### config.mk
export PLATFORM = asap7
export DESIGN_NAME = phy_rx_lanes
export DESIGN_NICKNAME = d
export VERILOG_FILES = /design/src/rtl/phy_rx_lanes.sv
export SDC_FILE = /design/constraint.sdc
export NUM_CORES = 1
export LEC_CHECK = 0
export CORE_ASPECT_RATIO = 2
export CORE_UTILIZATION = 60
export CORNER = BC
export CTS_CLUSTER_SIZE = 16
export DETAILED_ROUTE_END_ITERATION = 10
export DONT_BUFFER_PORTS = 1
export PLACE_DENSITY = 0.89
export SYNTH_ARGS = -nofsm -noshare
export SYNTH_HDL_FRONTEND = slang
export SYNTH_SLANG_ARGS = --single-unit
### constraint.sdc
# times in ps, capacitances in fF
create_clock -name clk -period 550 [get_ports clk]
set_input_delay 0 -clock clk [delete_from_list [all_inputs] [get_ports clk]]
set_output_delay 0 -clock clk [all_outputs]
set_load 1 [all_outputs]
### src/rtl/phy_rx_lanes.sv
// Multi-lane serial receiver: per-lane comma alignment and sync qualification,
// per-lane deskew FIFOs, and unstriping of the lane bytes into WORD_W-bit words.
module phy_rx_lanes #(
  parameter int         LANES      = 2,
  parameter int         WORD_W     = 32,
  parameter logic [7:0] COMMA      = 8'hBC,
  parameter int         SYNC_COUNT = 4,
  parameter int         FIFO_DEPTH = 4
) (
  input  logic              clk,
  input  logic              reset,
  input  logic [LANES-1:0]  in_data_serie,
  output logic [WORD_W-1:0] data_out,
  output logic              valid_out,
  output logic [LANES-1:0]  lane_active,
  output logic              overflow_err
);

  localparam int NBYTES = WORD_W / 8;
  localparam int ROUNDS = NBYTES / LANES;
  localparam int RW     = (ROUNDS > 1) ? $clog2(ROUNDS) : 1;
  localparam int AW     = (FIFO_DEPTH > 1) ? $clog2(FIFO_DEPTH) : 1;
  localparam int CW     = $clog2(SYNC_COUNT + 1);
  localparam logic [RW-1:0] LAST_ROUND = RW'(ROUNDS - 1);
  localparam logic [AW:0]   FIFO_FULL  = (AW + 1)'(FIFO_DEPTH);

  typedef enum logic [1:0] {
    ST_UNSYNC = 2'd0,
    ST_COUNT  = 2'd1,
    ST_ACTIVE = 2'd2
  } lane_state_e;

  logic [LANES-1:0]   push_s;
  logic [LANES-1:0]   empty_s;
  logic [LANES-1:0]   drop_s;
  logic [8*LANES-1:0] rd_byte_s;
  logic               pop_s;

  // A word slice is consumed only when every lane can supply its byte, so lanes never reorder.
  assign pop_s = &(~empty_s);

  for (genvar gi = 0; gi < LANES; gi++) begin : g_lane
    lane_state_e     state_q, state_d;
    logic [6:0]      sr_q;
    logic [7:0]      nb_s;
    logic [2:0]      bit_cnt_q, bit_cnt_d;
    logic [CW-1:0]   cnt_q, cnt_d;
    logic            push_l;
    logic            active_l;
    logic [7:0]      mem_q [FIFO_DEPTH];
    logic [AW:0]     wr_ptr_q, rd_ptr_q;
    logic [AW:0]     used_s;
    logic            full_l;
    logic            do_push_s;

    assign nb_s = {sr_q, in_data_serie[gi]};

    // Lane FSM state, shifter and counters
    always_ff @(posedge clk or negedge reset) begin
      if (!reset) begin
        state_q   <= ST_UNSYNC;
        sr_q      <= 7'd0;
        bit_cnt_q <= 3'd0;
        cnt_q     <= CW'(0);
      end else begin
        state_q   <= state_d;
        sr_q      <= nb_s[6:0];
        bit_cnt_q <= bit_cnt_d;
        cnt_q     <= cnt_d;
      end
    end

    // Lane FSM next state: bit-slip search while unsynced, byte-framed checks afterwards
    always_comb begin
      state_d   = state_q;
      cnt_d     = cnt_q;
      bit_cnt_d = bit_cnt_q + 3'd1;
      case (state_q)
        ST_UNSYNC: begin
          if (nb_s == COMMA) begin
            bit_cnt_d = 3'd0;
            cnt_d     = CW'(1);
            state_d   = (SYNC_COUNT == 1) ? ST_ACTIVE : ST_COUNT;
          end else begin
            state_d = ST_UNSYNC;
          end
        end
        ST_COUNT: begin
          if (bit_cnt_q != 3'd7) begin
            state_d = ST_COUNT;
          end else if (nb_s == COMMA) begin
            cnt_d   = cnt_q + CW'(1);
            state_d = (cnt_d == CW'(SYNC_COUNT)) ? ST_ACTIVE : ST_COUNT;
          end else begin
            cnt_d   = CW'(0);
            state_d = ST_UNSYNC;
          end
        end
        ST_ACTIVE: begin
          state_d = ST_ACTIVE;
        end
        default: begin
          state_d = ST_UNSYNC;
          cnt_d   = CW'(0);
        end
      endcase
    end

    // Lane FSM outputs: commas are idle fill and never enter the FIFO
    always_comb begin
      push_l   = 1'b0;
      active_l = 1'b0;
      case (state_q)
        ST_ACTIVE: begin
          active_l = 1'b1;
          if (bit_cnt_q == 3'd7 && nb_s != COMMA) begin
            push_l = 1'b1;
          end else begin
            push_l = 1'b0;
          end
        end
        default: begin
          push_l   = 1'b0;
          active_l = 1'b0;
        end
      endcase
    end

    assign used_s    = wr_ptr_q - rd_ptr_q;
    assign full_l    = (used_s == FIFO_FULL);
    // A full FIFO still accepts a byte when a pop frees a slot on the same edge.
    assign do_push_s = push_l & (~full_l | pop_s);

    assign push_s[gi]              = push_l;
    assign empty_s[gi]             = (used_s == {(AW + 1){1'b0}});
    assign drop_s[gi]              = push_l & full_l & ~pop_s;
    assign rd_byte_s[8*gi +: 8]    = mem_q[rd_ptr_q[AW-1:0]];
    assign lane_active[gi]         = active_l;

    // Deskew FIFO storage and pointers
    always_ff @(posedge clk or negedge reset) begin
      if (!reset) begin
        for (int j = 0; j < FIFO_DEPTH; j++) begin
          mem_q[j] <= 8'h00;
        end
        wr_ptr_q <= {(AW + 1){1'b0}};
        rd_ptr_q <= {(AW + 1){1'b0}};
      end else begin
        if (do_push_s) begin
          mem_q[wr_ptr_q[AW-1:0]] <= nb_s;
          wr_ptr_q                <= wr_ptr_q + {{AW{1'b0}}, 1'b1};
        end else begin
          wr_ptr_q <= wr_ptr_q;
        end
        if (pop_s) begin
          rd_ptr_q <= rd_ptr_q + {{AW{1'b0}}, 1'b1};
        end else begin
          rd_ptr_q <= rd_ptr_q;
        end
      end
    end
  end

  logic [RW-1:0]     round_q, round_d;
  logic [WORD_W-1:0] word_q, word_d;
  logic [WORD_W-1:0] data_q, data_d;
  logic [WORD_W-1:0] merged_s;
  logic              valid_q, valid_d;
  logic              ovf_q, ovf_d;

  // Byte k = round*LANES + lane lands at [WORD_W-1-8k -: 8], MSB byte first
  always_comb begin
    merged_s = word_q;
    for (int j = 0; j < NBYTES; j++) begin
      if (RW'(j / LANES) == round_q) begin
        merged_s[WORD_W-1-8*j -: 8] = rd_byte_s[8*(j % LANES) +: 8];
      end else begin
        merged_s[WORD_W-1-8*j -: 8] = word_q[WORD_W-1-8*j -: 8];
      end
    end
  end

  // Assembler next state: the last round publishes the word including this edge's bytes
  always_comb begin
    round_d = round_q;
    word_d  = word_q;
    data_d  = data_q;
    valid_d = 1'b0;
    ovf_d   = ovf_q | (|drop_s);
    if (pop_s) begin
      word_d = merged_s;
      if (round_q == LAST_ROUND) begin
        round_d = {RW{1'b0}};
        data_d  = merged_s;
        valid_d = 1'b1;
      end else begin
        round_d = round_q + {{(RW - 1){1'b0}}, 1'b1};
      end
    end else begin
      word_d = word_q;
    end
  end

  // Assembler and output registers
  always_ff @(posedge clk or negedge reset) begin
    if (!reset) begin
      round_q <= {RW{1'b0}};
      word_q  <= {WORD_W{1'b0}};
      data_q  <= {WORD_W{1'b0}};
      valid_q <= 1'b0;
      ovf_q   <= 1'b0;
    end else begin
      round_q <= round_d;
      word_q  <= word_d;
      data_q  <= data_d;
      valid_q <= valid_d;
      ovf_q   <= ovf_d;
    end
  end

  assign data_out     = data_q;
  assign valid_out    = valid_q;
  assign overflow_err = ovf_q;

endmodule

; ---- Yosys cells after proc, flatten, opt, wreduce, memory -nomap -nowiden
; Index checks and enable logic that the tools add are counted.
[totals]
inputBits = 4
ff_bits = 173
out_inout_bits = 36
word_cells = 141
[classes]
muxes = 47
n_addsub = 11
n_bitwise = 19
eq_ne = 20
magnitude_cmp = 6
reduce_logical = 13
[ops]
columns = operator, count
row1 = 8-bit two-way mux, 10
row2 = 32-bit bitwise mux, 2
row3 = 8-bit binary-select mux with 2-bit select, 2
row4 = 8-bit demux with 2-bit select, 2
row5 = 3-bit two-way mux, 10
row6 = "3-bit by 1-bit adder with 3-bit output, second input constant", 8
row7 = "3-bit == test, second input constant", 6
row8 = 3-bit case mux with 3 select lines, 2
row9 = "8-bit == test, second input constant", 2
row10 = "8-bit inequality test, second input constant", 2
row11 = "3-bit greater-or-equal comparator, second input constant", 4
row12 = 2-bit two-way mux, 6
row13 = 2-bit inverter with 3-bit output, 4
row14 = 2-bit case mux with 3 select lines, 2
row15 = 1-bit two-way mux, 11
row16 = 3-bit AND reduction, 3
row17 = "2-bit inequality test, second input constant", 4
row18 = 1-bit AND, 6
row19 = 3-bit logical NOT, 2
row20 = "3-bit by 1-bit < comparator with 1-bit output, second input constant", 2
row21 = "3-bit inequality test, second input constant", 2
row22 = 3-bit subtractor, 2
row23 = 1-bit inverter, 5
row24 = "2-bit by 1-bit == test with 1-bit output, second input constant", 2
row25 = other kinds (8), 15

; ---- Depth between registers and ports, before layout
; Gate-level depths: netlist of the first run.
[depth]
ltp_word = 8
depth_mapped = 9

; ---- Least setup slack after synthesis of the first run
; Ideal clock, no wire load.
[synth_path]
path_kind = register -> register
startpoint = register g_lane[0].bit_cnt_q[0]
endpoint = register g_lane[0].wr_ptr_q[2]
path_stages_with_launch = 9
setup_ps = 15.3
setup_slack_ps = 335.9
arrival_ps = 198.8
n_path_buf = 3
period_less_slack_ps = 214.1
required_ps = 534.7
path_cell_list = DFFASRHQNx1 > OR3x1 > BUFx3 > NOR3x1 > OA21x2 > AND4x2 > BUFx6f > BUFx12f > XNOR2x1
[synth_via]
elab_chain_len = 5
[synth_lines]
columns = item, line
row1 = "start, declared", 46  ; logic [2:0] bit_cnt_q, bit_cnt_d;
row2 = "start signal, assigned", 68  ; bit_cnt_q <= bit_cnt_d;
row3 = 3-bit == test, 116  ; if (bit_cnt_q == 3'd7 && nb_s != COMMA) begin
row4 = 1-bit logical AND, 116
row5 = 1-bit two-way mux, 116
row6 = 1-bit two-way mux, 113  ; case (state_q)
row7 = 1-bit AND, 132  ; assign do_push_s = push_l & (~full_l | pop_s);
row8 = "end signal, assigned", 146  ; wr_ptr_q <= {(AW + 1){1'b0}};
row9 = "end signal, assigned", 151  ; wr_ptr_q <= wr_ptr_q + {{AW{1'b0}}, 1'b1};
row10 = "end signal, assigned", 153  ; wr_ptr_q <= wr_ptr_q;
row11 = "end, declared", 51  ; logic [AW:0] wr_ptr_q, rd_ptr_q;
; Every way passes these cells.
; A chain may end at the register's enable or synchronous reset.

; ---- Final worst setup path of the first run
[layout_path]
startpoint = register g_lane[0].rd_ptr_q[0]
endpoint = register g_lane[1].mem_q[16] (netlist name)
[layout_via]
elab_chain_len = 6
[layout_lines]
columns = item, line
row1 = "start, declared", 51
row2 = "start signal, assigned", 147  ; rd_ptr_q <= {(AW + 1){1'b0}};
row3 = "start signal, assigned", 156  ; rd_ptr_q <= rd_ptr_q + {{AW{1'b0}}, 1'b1};
row4 = "start signal, assigned", 158  ; rd_ptr_q <= rd_ptr_q;
row5 = 3-bit subtractor, 129  ; assign used_s = wr_ptr_q - rd_ptr_q;
row6 = 3-bit logical NOT, 135  ; assign empty_s[gi] = (used_s == {(AW + 1){1'b0}});
row7 = 2-bit inverter, 40  ; assign pop_s = &(~empty_s);
row8 = 2-bit AND reduction, 40
row9 = 1-bit bitwise OR, 132
row10 = 1-bit AND, 132
row11 = "end signal, assigned by index", 150  ; mem_q[wr_ptr_q[AW-1:0]] <= nb_s;
row12 = "end, declared", 50  ; logic [7:0] mem_q [FIFO_DEPTH];
; Every way passes these cells.

==> impl_metrics.csv, run 1 <==
group,metric,value,unit
yosys,yosys-top-cells-count,"157 x DFFASRHQNx1, 92 x INVx1, 76 x OA21x2",
yosys,ys_seq_elements,157,
timing,slew_headroom,-15.8,%
clock_network,ctsHoldBuffers,20,
setup_path,startpoint_type,"register",
yosys,ys_seq_area_share,53.8,%
timing,rsz0062_at_grt,"no",
grt,grt_pass1_wl,3020,um
yosys,synth_top_cell_by_area,"DFFASRHQNx1",
timing,hold_ws,3.76,ps
drt,wirelength,1880,um
cells_and_area,final-instance-count-excl-fill,1027,
timing,fin_crit,333,ps
timing,clock.fmax,3.00,GHz
yosys,ys_async_sr_fraction,100,%
grt,grt_remaining_overflow,0,
yosys,synth_xor_xnor_area_share,2.65,%
timing,slew_viol_final,84,
cells_and_area,multiInputGateArea,42.7,um^2
drt,vias,6724,
floorplan,row_count,70,
pwr,p_clk_share,20.5,%
pwr,p_int,0.00128,W
yosys,ys_warn_count,1,
drt,viasPerCell,6.55,
timing,finClkSkew,6.36,ps
pwr,p_switching,0.000716,W
drt,m4WireLength,116,um
timing,setup_violations,0,
run_status,violations,"max-slew violations",
placed_design,post-dp-hpwl,1380,um
drt,dr_wl_m3,1140,um
yosys,yosys.area_share.simple,15.8,%
yosys,synth.area.top_cells,"DFFASRHQNx1 54%, OA21x2 7.0%, NAND2x1 5.2%, AO21x1 4.1%, AOI21x1 3.8%",
yosys,syn_area,111,um^2
yosys,synth_top_area_share,53.8,%
pwr,power_density,16000,nW/um^2
drt,antenna_left,0,
placed_design,dp_cells,974,
pwr,total_leakage_power,57.9,nW
timing,worst_slew_pin_slew,371,ps
floorplan,chipWidth,11.6,um
drt,dr.pass1.iters,4,
setup_path,crit_type,"reg -> reg",
setup_path,crit_fanout,39,
timing,finalHoldViolCount,0,
grt,grt_pass1_vias,6170,
clock_network,cts_inserted_buffers,17,
clock_network,clk_latency,64,ps
cells_and_area,antenna_cells,0,
clock_network,cts_setup_buffers,0,
timing,period_share,60.6,%
cells_and_area,regArea,59.5,um^2
setup_path,end_kind,"register",
placed_design,place_congestion,0.579,
setup_path,worstPathArrival,380,ps
floorplan,die_area,246,um^2
drt,dr.max_layer_used,"M5",
grt,grt_max_degree,158,
pwr,power,0.00200,W
floorplan,initial_core_util,61.2,%
drt,drt-initial-drc-count,155,
yosys,synth_comb_area_leader,"compound AO/OA/AOI/OAI gates",
worst_hold_path,hold_class,"in -> async",
yosys,avgSynthCellArea,0.154,um^2
floorplan,ios,40,
yosys,synthDistinctLibCells,37,
yosys,postSynthCellCount,718,
setup_path,critPathRequiredTime,597,ps
pwr,seqPwrFrac,37.2,%
floorplan,core_area,181,um^2
floorplan,die_h,21.2,um
drt,drc,0,
cells_and_area,drive_gt1_share,23.8,%
cells_and_area,area_delta_synth_final,13.4,%
drt,wl_per_cell,1.83,um
timing,tns,0,ps
drt,wirelength_m2,563,um
clock_network,clkTransAtPathRegs,14,ps
yosys,yosys.area_share.adder,0,%
clock_network,cts_tree,"built",
clock_network,cts_buffer_depth,2,
pwr,combPwrFrac,42.3,%
pwr,switching_share,35.8,%
run_status,status,"complete, but fails checks",
grt,grt_usage,9.48,%
clock_network,root_buffer,"BUFx4",
yosys,ys.flop_type,"DFFASRHQNx1",
flow_run,maxCapViolations,0,
yosys,yosysMostFrequentCell,"DFFASRHQNx1",
yosys,synth_compound_area_share,20.2,%
cells_and_area,nFillCells,863,
pwr,peakVddDrop,7.05,mV
clock_network,htree_levels,4,
cells_and_area,nets,878,
clock_network,cts_sinks,157,
placed_design,port_buffers,0,
[final cells by class]
cell class	count	area share (%)
tie	157	5.48
clock buffer	21	3.30
timing repair buffer	25	1.66
inverter	95	3.35
tap	140	3.26
clock inverter	11	1.41
sequential	157	47.5
multi-input combinational	421	34.1
[worst max-delay path, cell delays in order (launching register included)]
cell and delay (ps):
DFFASRHQNx1 70, INVx1 41, AO22x2 26, AND3x1 20, OAI21x1 70, NAND2x2 56
AO21x1 21
[metrics by stage]
step / util (%) / worst slack, ps / cell area (um^2)
global route: 69.4 / 207 / 125
floorplan: - / 336 / 117
global placement: 65.2 / 231 / 118
CTS: 69.4 / 221 / 125
finish: 69.4 / 217 / 125
detailed placement: 65.2 / 226 / 118
[placed cells by master, fill, tap and decap left out, types with 23 or more instances in the layout]
master	instances
AO21x1	52
INVx1	92
AND2x2	23
TIEHIx1	157
AOI21x1	36
OR3x1	27
AND3x1	27
NAND2x1	66
OA21x2	76
DFFASRHQNx1	157
[metal layers]
| metal | global-route usage (%) | vias up |
|---|---|---|
| M1 | - | 2503 |
| M2 | 17.8 | 3871 |
| M3 | 22.8 | 306 |
| M4 | 2.37 | 44 |
| M5 | 2.80 | 0 |
| M6 | 0 | 0 |
| M7 | 0 | - |
[flip-flops by register name, summed over array words and instances, names as in the netlist]
register and cells:
g_lane.sr_q 14, round_q 1, g_lane.state_q 4, g_lane.bit_cnt_q 6, g_lane.rd_ptr_q 6, g_lane.wr_ptr_q 6, g_lane.mem_q 64, valid_out 1
overflow_err 1, data_out 32, g_lane.cnt_q 6, word_q 16
[final timing paths]
path	from	end	slack (ps)	cells after the start
max	g_lane[0].rd_ptr_q[0]$_DFFE_PN0P_	g_lane[1].mem_q[16]$_DFFE_PN0P_	217	6
min in group clk	in_data_serie[1]	g_lane[1].sr_q[0]$_DFF_PN0_	6	6
min reg2reg	g_lane[1].cnt_q[2]$_DFFE_PN0P_	g_lane[1].cnt_q[2]$_DFFE_PN0P_	38	1
max reg2reg	g_lane[0].rd_ptr_q[0]$_DFFE_PN0P_	g_lane[1].mem_q[16]$_DFFE_PN0P_	217	6
max in group asynchronous	reset	g_lane[1].sr_q[5]$_DFF_PN0_	425	6
min	reset	g_lane[0].mem_q[5]$_DFFE_PN0P_	4	6
[kinds of logic (layout without fill, tap and decap cells)]
logic type | count (synthesis) | in the layout
AOI/OAI and AO/OA | 213 | 213
and+or+nand+nor | 190 | 190
DFF | 157 | 157
buffers and inverters | 139 | 152
xor gates and xnor gates | 18 | 18
other | 1 | 157
[power groups by stage]
| stage | Combinational (W) | Sequential, W | Clock (W) |
|---|---|---|---|
| final | 0.000847 | 0.000745 | 0.000409 |
| after global routing | 0.000879 | 0.000752 | 0.000426 |
| after CTS | 0.000844 | 0.000744 | 0.000412 |
| after detailed placement | 0.000828 | 0.000752 | 0 |
| after global placement | 0.000816 | 0.000750 | 0 |
| after floorplan | 0.000809 | 0.000722 | 0 |
Power figures use the tool's default switching activity.
==> run 2, diff against run 1 <==
--- a/config.mk
+++ b/config.mk
@@ -5,6 +5,7 @@
 export SDC_FILE = /design/constraint.sdc
 export NUM_CORES = 1
 export LEC_CHECK = 0
+export ABC_AREA = 1
 export CORE_ASPECT_RATIO = 2
 export CORE_UTILIZATION = 60
 export CORNER = BC
==> constraint.sdc (replaced) <==
# times in ps, capacitances in fF
create_clock -name clk -period 350 [get_ports clk]
set_input_delay 0 -clock clk [delete_from_list [all_inputs] [get_ports clk]]
set_output_delay 0 -clock clk [all_outputs]
set_load 1 [all_outputs]
==> run 2 against run 1 <==
The flow finishes with violations (negative hold slack); fmax is 8.4% higher; setup slack got worse by 170 ps; first-iteration DRC count up 7.7%; clock skew down 0.90 ps; synthesized cell count is 11% higher; die area increased by 4.6%; critical path depth increased by 4; sequential power is 7.7% higher; clock power rose by 46%; largest power group unchanged.
==> impl_metrics.csv, run 2 <==
group,metric,value,unit
run_status,status,"complete, but fails checks",
run_status,violations,"negative hold slack",
floorplan,ios,40,
yosys,ys_seq_elements,157,
clock_network,cts_sinks,157,
yosys,synthDistinctLibCells,33,
drt,m4WireLength,155,um
drt,dr.max_layer_used,"M5",
timing,finalHoldViolCount,3,
clock_network,clkTransAtPathRegs,13,ps
timing,rsz0062_at_grt,"no",
setup_path,cp_cell_sequence,"INVx4, NOR2x2, NOR2x1, AND4x1, AOI21x1, NAND3x2, NOR2x1, BUFx2, NOR2x1, BUFx2",
drt,drt-initial-drc-count,167,
drt,vias,7161,
cells_and_area,top_register,"g_lane.mem_q",
drt,dr_wl_m3,1290,um
placed_design,port_buffers,0,
setup_path,crit_buf_inv,3,
timing,finalWorstSetupSlack,42.6,ps
floorplan,chipWidth,11.9,um
worst_hold_path,hold_class,"in -> async",
cells_and_area,final_core_utilization,69.5,%
grt,grt_remaining_overflow,0,
setup_path,startpoint_type,"register",
floorplan,die_area,257,um^2
clock_network,cts_inserted_buffers,17,
placed_design,place_congestion,0.550,
yosys,ys_async_sr_fraction,100,%
setup_path,crit_type,"reg -> reg",
setup_path,cpPeakStageDelay,67,ps
timing,setup_violations,0,
timing,slew_viol_final,0,
drt,drc,0,
floorplan,row_count,72,
timing,hold_ws,-4.80,ps
floorplan,die_h,21.7,um
yosys,yosysMostFrequentCell,"DFFASRHQNx1",
clock_network,cts_buffer_depth,2,
drt,wl_per_cell,1.85,um
timing,finClkSkew,5.46,ps
timing,clock.fmax,3.25,GHz
grt,grt_usage,10.3,%
cells_and_area,drive_gt1_share,14.1,%
timing,slew_headroom,6.63,%
yosys,avgSynthCellArea,0.146,um^2
grt,grt_pass1_wl,3370,um
cells_and_area,antenna_cells,0,
timing,period_share,87.8,%
setup_path,end_kind,"register",
clock_network,cts_setup_buffers,0,
cells_and_area,largest_reg_flops,64,
yosys,syn_area,117,um^2
floorplan,initial_core_util,61.3,%
timing,tns,0,ps
setup_path,crit_fanout,18,
cells_and_area,final_area,132,um^2
clock_network,ctsHoldBuffers,23,
yosys,yosys-top-cells-count,"157 x DFFASRHQNx1, 128 x INVx1, 99 x NOR2x1",
cells_and_area,nets,968,
drt,wirelength_m2,586,um
setup_path,worstPathArrival,359,ps
setup_path,cpMostUsedCell,"NOR2x1",
drt,antenna_left,0,
placed_design,post-dp-hpwl,1540,um
timing,fin_crit,307,ps
yosys,postSynthCellCount,796,
floorplan,core_area,190,um^2
setup_path,critPathRequiredTime,402,ps
clock_network,cts_tree,"built",
pwr,power_density,18400,nW/um^2
yosys,synth.area.top_cells,"DFFASRHQNx1 51%, OAI21x1 9.7%, NOR2x1 7.4%, AO21x1 7.1%, INVx1 4.8%",
yosys,ys_seq_area_share,51.1,%
drt,viasPerCell,6.39,
clock_network,root_buffer,"BUFx4",
setup_path,path_depth,10,
setup_path,path_delay_family,"simple AND/OR/NAND/NOR gates",
placed_design,dpl_cell_area,125,um^2
placed_design,pre_cts_slack,61.9,ps
yosys,synth_top_cell_by_area,"DFFASRHQNx1",
yosys,synth_top_area_share,51.1,%
clock_network,clk_latency,64,ps
clock_network,htree_levels,4,
yosys,ys_warn_count,1,
drt,dr.pass1.iters,3,
cells_and_area,final_cell_mix,"157 x DFFASRHQNx1, 157 x TIEHIx1, 128 x INVx1, 99 x NOR2x1, 97 x OAI21x1",
setup_path,r2r_cells,10,
yosys,ys.flop_type,"DFFASRHQNx1",
drt,wirelength,2080,um
setup_path,worst_path_max_delay_cell,"DFFASRHQNx1",
cells_and_area,nFillCells,966,
cells_and_area,area_delta_synth_final,13.3,%
flow_run,maxCapViolations,0,
grt,grt_pass1_vias,6816,
pwr,peakVddDrop,7.89,mV
pwr,total_leakage_power,61.1,nW
grt,grt_max_degree,158,
timing,worst_slew_pin_slew,299,ps
## run 2: cell types whose count changed after synthesis, moves of 26 or more
| cell | delta |
|---|---|
| OA21x2 | -56 |
| NOR2x1 | +81 |
| INVx1 | +36 |
| OAI21x1 | +77 |
| NAND2x1 | -29 |
| OR3x1 | -26 |
| AO21x1 | +42 |
## run 2: layout make-up
type                            instances  area [um^2]  share of cell area (%)
Tie cell                              157         6.87                    5.20
Multi-Input combinational cell        460         47.2                    35.7
Tap cell                              144         4.20                    3.18
Clock inverter                         12         1.27                   0.961
Inverter                              136         6.17                    4.67
Timing Repair Buffer                   35         2.99                    2.26
Sequential cell                       157         59.5                    45.1
Clock buffer                           20         3.79                    2.87
## run 2: final timing paths
check                                                       start                         endpoint  slack, ps
worst max-delay path            g_lane[0].wr_ptr_q[0]$_DFFE_PN0P_  g_lane[0].mem_q[16]$_DFFE_PN0P_         43
worst min-delay path                                        reset  g_lane[0].mem_q[26]$_DFFE_PN0P_         -5
worst max register to register  g_lane[0].wr_ptr_q[0]$_DFFE_PN0P_  g_lane[0].mem_q[16]$_DFFE_PN0P_         43
worst min register to register     g_lane[1].cnt_q[2]$_DFFE_PN0P_   g_lane[1].cnt_q[2]$_DFFE_PN0P_         38
max in group asynchronous                                   reset   g_lane[1].state_q[0]$_DFF_PN0_        253
min in group clk                                 in_data_serie[1]      g_lane[1].sr_q[0]$_DFF_PN0_          8
## run 2: power by group
| part | leakage [nW] | internal, W | switching (W) |
|---|---|---|---|
| registers | 17.4 | 0.000714 | 0.0000883 |
| clock network | 4.34 | 0.000321 | 0.000277 |
| logic | 39.4 | 0.000444 | 0.000579 |
| total | 61.1 | 0.00148 | 0.000945 |
## run 2: through the flow
stage                     total power, W  std cells
after floorplan                  0.00173        952
after global placement           0.00180       1066
after detailed placement         0.00181       1066
after CTS                        0.00242       1121
after global routing             0.00249       1121
final                            0.00242       1121
## run 2: routing by layer
layer / up-vias / global-route usage [%]
M7: - / 0
M5: 0 / 2.46
M1: 2722 / -
M2: 4028 / 19.4
M6: 0 / 0
M4: 47 / 2.57
M3: 364 / 25.1
## run 2: worst register-to-register path, stage delays in order, from the launching register on
cell         delay [ps]
DFFASRHQNx1          67
INVx4                23
NOR2x2               14
NOR2x1               12
AND4x1               26
AOI21x1              48
NAND3x2              51
NOR2x1               16
BUFx2                18
NOR2x1                7
BUFx2                13
## run 2: cells by family (layout without fill, tap and decap cells)
group,Yosys count,in the layout,synth area share [%]
buf+inv,178,203,8.40
flops,157,157,51.1
other cells,1,157,0.0375
simple gates,203,203,16.6
xor+xnor,15,15,2.06
compound gates,242,242,21.8
==> run 3, diff against run 2 <==
--- a/config.mk
+++ b/config.mk
@@ -5,7 +5,7 @@
 export SDC_FILE = /design/constraint.sdc
 export NUM_CORES = 1
 export LEC_CHECK = 0
-export ABC_AREA = 1
+export ABC_AREA = 0
 export CORE_ASPECT_RATIO = 2
 export CORE_UTILIZATION = 60
 export CORNER = BC
==> run 3 against run 2 <==
The run ends with negative hold slack, max-slew violations unresolved; sequential power rose by 47%; total power increased by 27%; first-iteration DRC count up 43%; clock-buffer cell count decreased by 1; critical path depth down 2; critical endpoint is now g_lane[1].mem_q[8]$_DFFE_PN0P_; largest power group unchanged.
==> impl_metrics.csv, run 3 (synthesis gave the netlist of run 1 again) <==
group,metric,value,unit
run_status,status,"complete, but fails checks",
run_status,violations,"negative hold slack, max-slew violations",
pwr,power,0.00308,W
pwr,combPwrFrac,42.9,%
grt,grt_remaining_overflow,0,
setup_path,crit_fanout,39,
clock_network,cts_sinks,157,
pwr,switching_share,35.9,%
drt,vias,6732,
pwr,seqPwrFrac,38.1,%
pwr,p_clk_share,18.9,%
timing,tns,0,ps
timing,fin_crit,290,ps
floorplan,row_count,70,
drt,viasPerCell,6.55,
clock_network,clk_latency,63,ps
pwr,p_switching,0.00111,W
placed_design,port_buffers,0,
floorplan,core_area,181,um^2
drt,dr_wl_m3,1090,um
cells_and_area,nFillCells,851,
timing,hold_ws,-11.8,ps
flow_run,maxCapViolations,0,
placed_design,place_congestion,0.576,
setup_path,worst_path_max_delay_cell,"DFFASRHQNx1",
grt,grt_pass1_wl,3080,um
setup_path,crit_type,"reg -> reg",
floorplan,initial_core_util,61.2,%
grt,grt_max_degree,158,
placed_design,post-dp-hpwl,1310,um
clock_network,cts_buffer_depth,2,
drt,wl_per_cell,1.79,um
timing,setup_violations,0,
clock_network,cts_tree,"built",
clock_network,root_buffer,"BUFx4",
setup_path,end_kind,"register",
pwr,power_density,24800,nW/um^2
timing,period_share,83.0,%
drt,wirelength_m2,542,um
timing,slew_viol_final,105,
drt,drt-initial-drc-count,238,
clock_network,cts_inserted_buffers,17,
setup_path,cpPeakStageDelay,72,ps
grt,grt_usage,9.58,%
worst_hold_path,hold_class,"in -> async",
drt,wirelength,1840,um
cells_and_area,nets,880,
clock_network,htree_levels,4,
cells_and_area,area_delta_synth_final,12.5,%
timing,finalHoldViolCount,5,
clock_network,cts_setup_buffers,0,
drt,m4WireLength,161,um
drt,drc,0,
timing,worst_slew_pin_slew,548,ps
cells_and_area,antenna_cells,0,
cells_and_area,top_register,"g_lane.mem_q",
floorplan,ios,40,
clock_network,clkTransAtPathRegs,13,ps
placed_design,dp_cells,975,
cells_and_area,drive_gt1_share,23.9,%
drt,antenna_left,0,
floorplan,die_h,21.2,um
pwr,total_leakage_power,57.6,nW
pwr,p_int,0.00198,W
pwr,peakVddDrop,12.5,mV
setup_path,worstPathArrival,338,ps
setup_path,startpoint_type,"register",
setup_path,cp_cell_sequence,"INVx1, AO22x2, AND3x1, OAI21x1, BUFx6f, NAND2x2, AO21x1, BUFx2",
cells_and_area,final_core_utilization,68.9,%
cells_and_area,final_cell_mix,"157 x DFFASRHQNx1, 157 x TIEHIx1, 92 x INVx1, 76 x OA21x2, 66 x NAND2x1",
grt,grt_pass1_vias,6331,
timing,finClkSkew,4.89,ps
timing,rsz0062_at_grt,"no",
cells_and_area,final-instance-count-excl-fill,1028,
timing,slew_headroom,-71.1,%
setup_path,critPathRequiredTime,398,ps
cells_and_area,largest_reg_flops,64,
floorplan,die_area,246,um^2
floorplan,chipWidth,11.6,um
timing,clock.fmax,3.44,GHz
drt,dr.pass1.iters,4,
-- run 3: cell types whose count changed in the layout (fill, tap and decap cells not counted), moves of 26 or more --
cell and delta:
INVx1 -36, OA21x2 +56, NOR2x1 -81, OR3x1 +26, NAND2x1 +29, AO21x1 -42, OAI21x1 -77
-- run 3: cell type report --
| cell class | count | area [um^2] | share of cell area [%] |
|---|---|---|---|
| Clock inverter | 12 | 1.09 | 0.879 |
| Tie cell | 157 | 6.87 | 5.52 |
| Sequential cell | 157 | 59.5 | 47.8 |
| Multi-Input combinational cell | 421 | 42.7 | 34.3 |
| Timing Repair Buffer | 27 | 2.30 | 1.85 |
| Clock buffer | 19 | 3.62 | 2.91 |
| Inverter | 95 | 4.20 | 3.38 |
| Tap cell | 140 | 4.08 | 3.28 |
-- run 3: worst max-delay path, delay by kind of cell (launching register included) --
kind / cells / cell delay (ps)
flip-flops: 1 / 72
buffers and inverters: 3 / 76
AND/OR/NAND/NOR: 2 / 55
AO/OA/AOI/OAI: 3 / 55
-- run 3: through the flow --
stage	hold WS, ps	cell area (um^2)	worst slack [ps]
2_1_floorplan	-16.9	117	136
3_3_place_gp	-9.61	118	81.0
3_5_place_dp	-9.66	118	76.0
4_1_cts	5.34	124	67.6
5_1_grt	2.95	124	50.3
6_report	-11.8	124	59.6
-- run 3: power by group through the flow --
stage | Clock [W] | Combinational [W] | Sequential, W
floorplan | 0 | 0.00127 | 0.00113
global placement | 0 | 0.00128 | 0.00118
detailed placement | 0 | 0.00129 | 0.00119
CTS | 0.000587 | 0.00132 | 0.00117
global route | 0.000608 | 0.00138 | 0.00119
finish | 0.000584 | 0.00132 | 0.00118
-- run 3: what timing repair did --
| item | 4_1_cts | 5_1_grt |
|---|---|---|
| endpoints found under the setup margin | 0 | 0 |
| endpoints found under the hold margin | 183 | 0 |
| hold buffers | 22 | 0 |
-- run 3: routing by layer --
layer | GRT usage [%] | share of wire, % | vias up
M4 | 2.11 | 8.7 | 55
M6 | 0 | 0 | 0
M5 | 2.75 | 2.7 | 0
M7 | 0 | 0 | -
M2 | 19.3 | 29 | 3775
M1 | - | - | 2507
M3 | 22.3 | 59 | 395
-- run 3: final timing paths --
path                                                    from                              end  slack [ps]  cells after the start
setup / recovery           g_lane[0].rd_ptr_q[0]$_DFFE_PN0P_   g_lane[1].mem_q[8]$_DFFE_PN0P_          60                      8
hold / removal                                         reset      g_lane[0].sr_q[5]$_DFF_PN0_         -12                      5
setup reg to reg           g_lane[0].rd_ptr_q[0]$_DFFE_PN0P_   g_lane[1].mem_q[8]$_DFFE_PN0P_          60                      8
hold reg to reg               g_lane[1].cnt_q[2]$_DFFE_PN0P_   g_lane[1].cnt_q[2]$_DFFE_PN0P_          38                      1
max in group asynchronous                              reset  g_lane[1].mem_q[11]$_DFFE_PN0P_         187                      5
min in group clk                            in_data_serie[0]      g_lane[0].sr_q[0]$_DFF_PN0_           5                      6
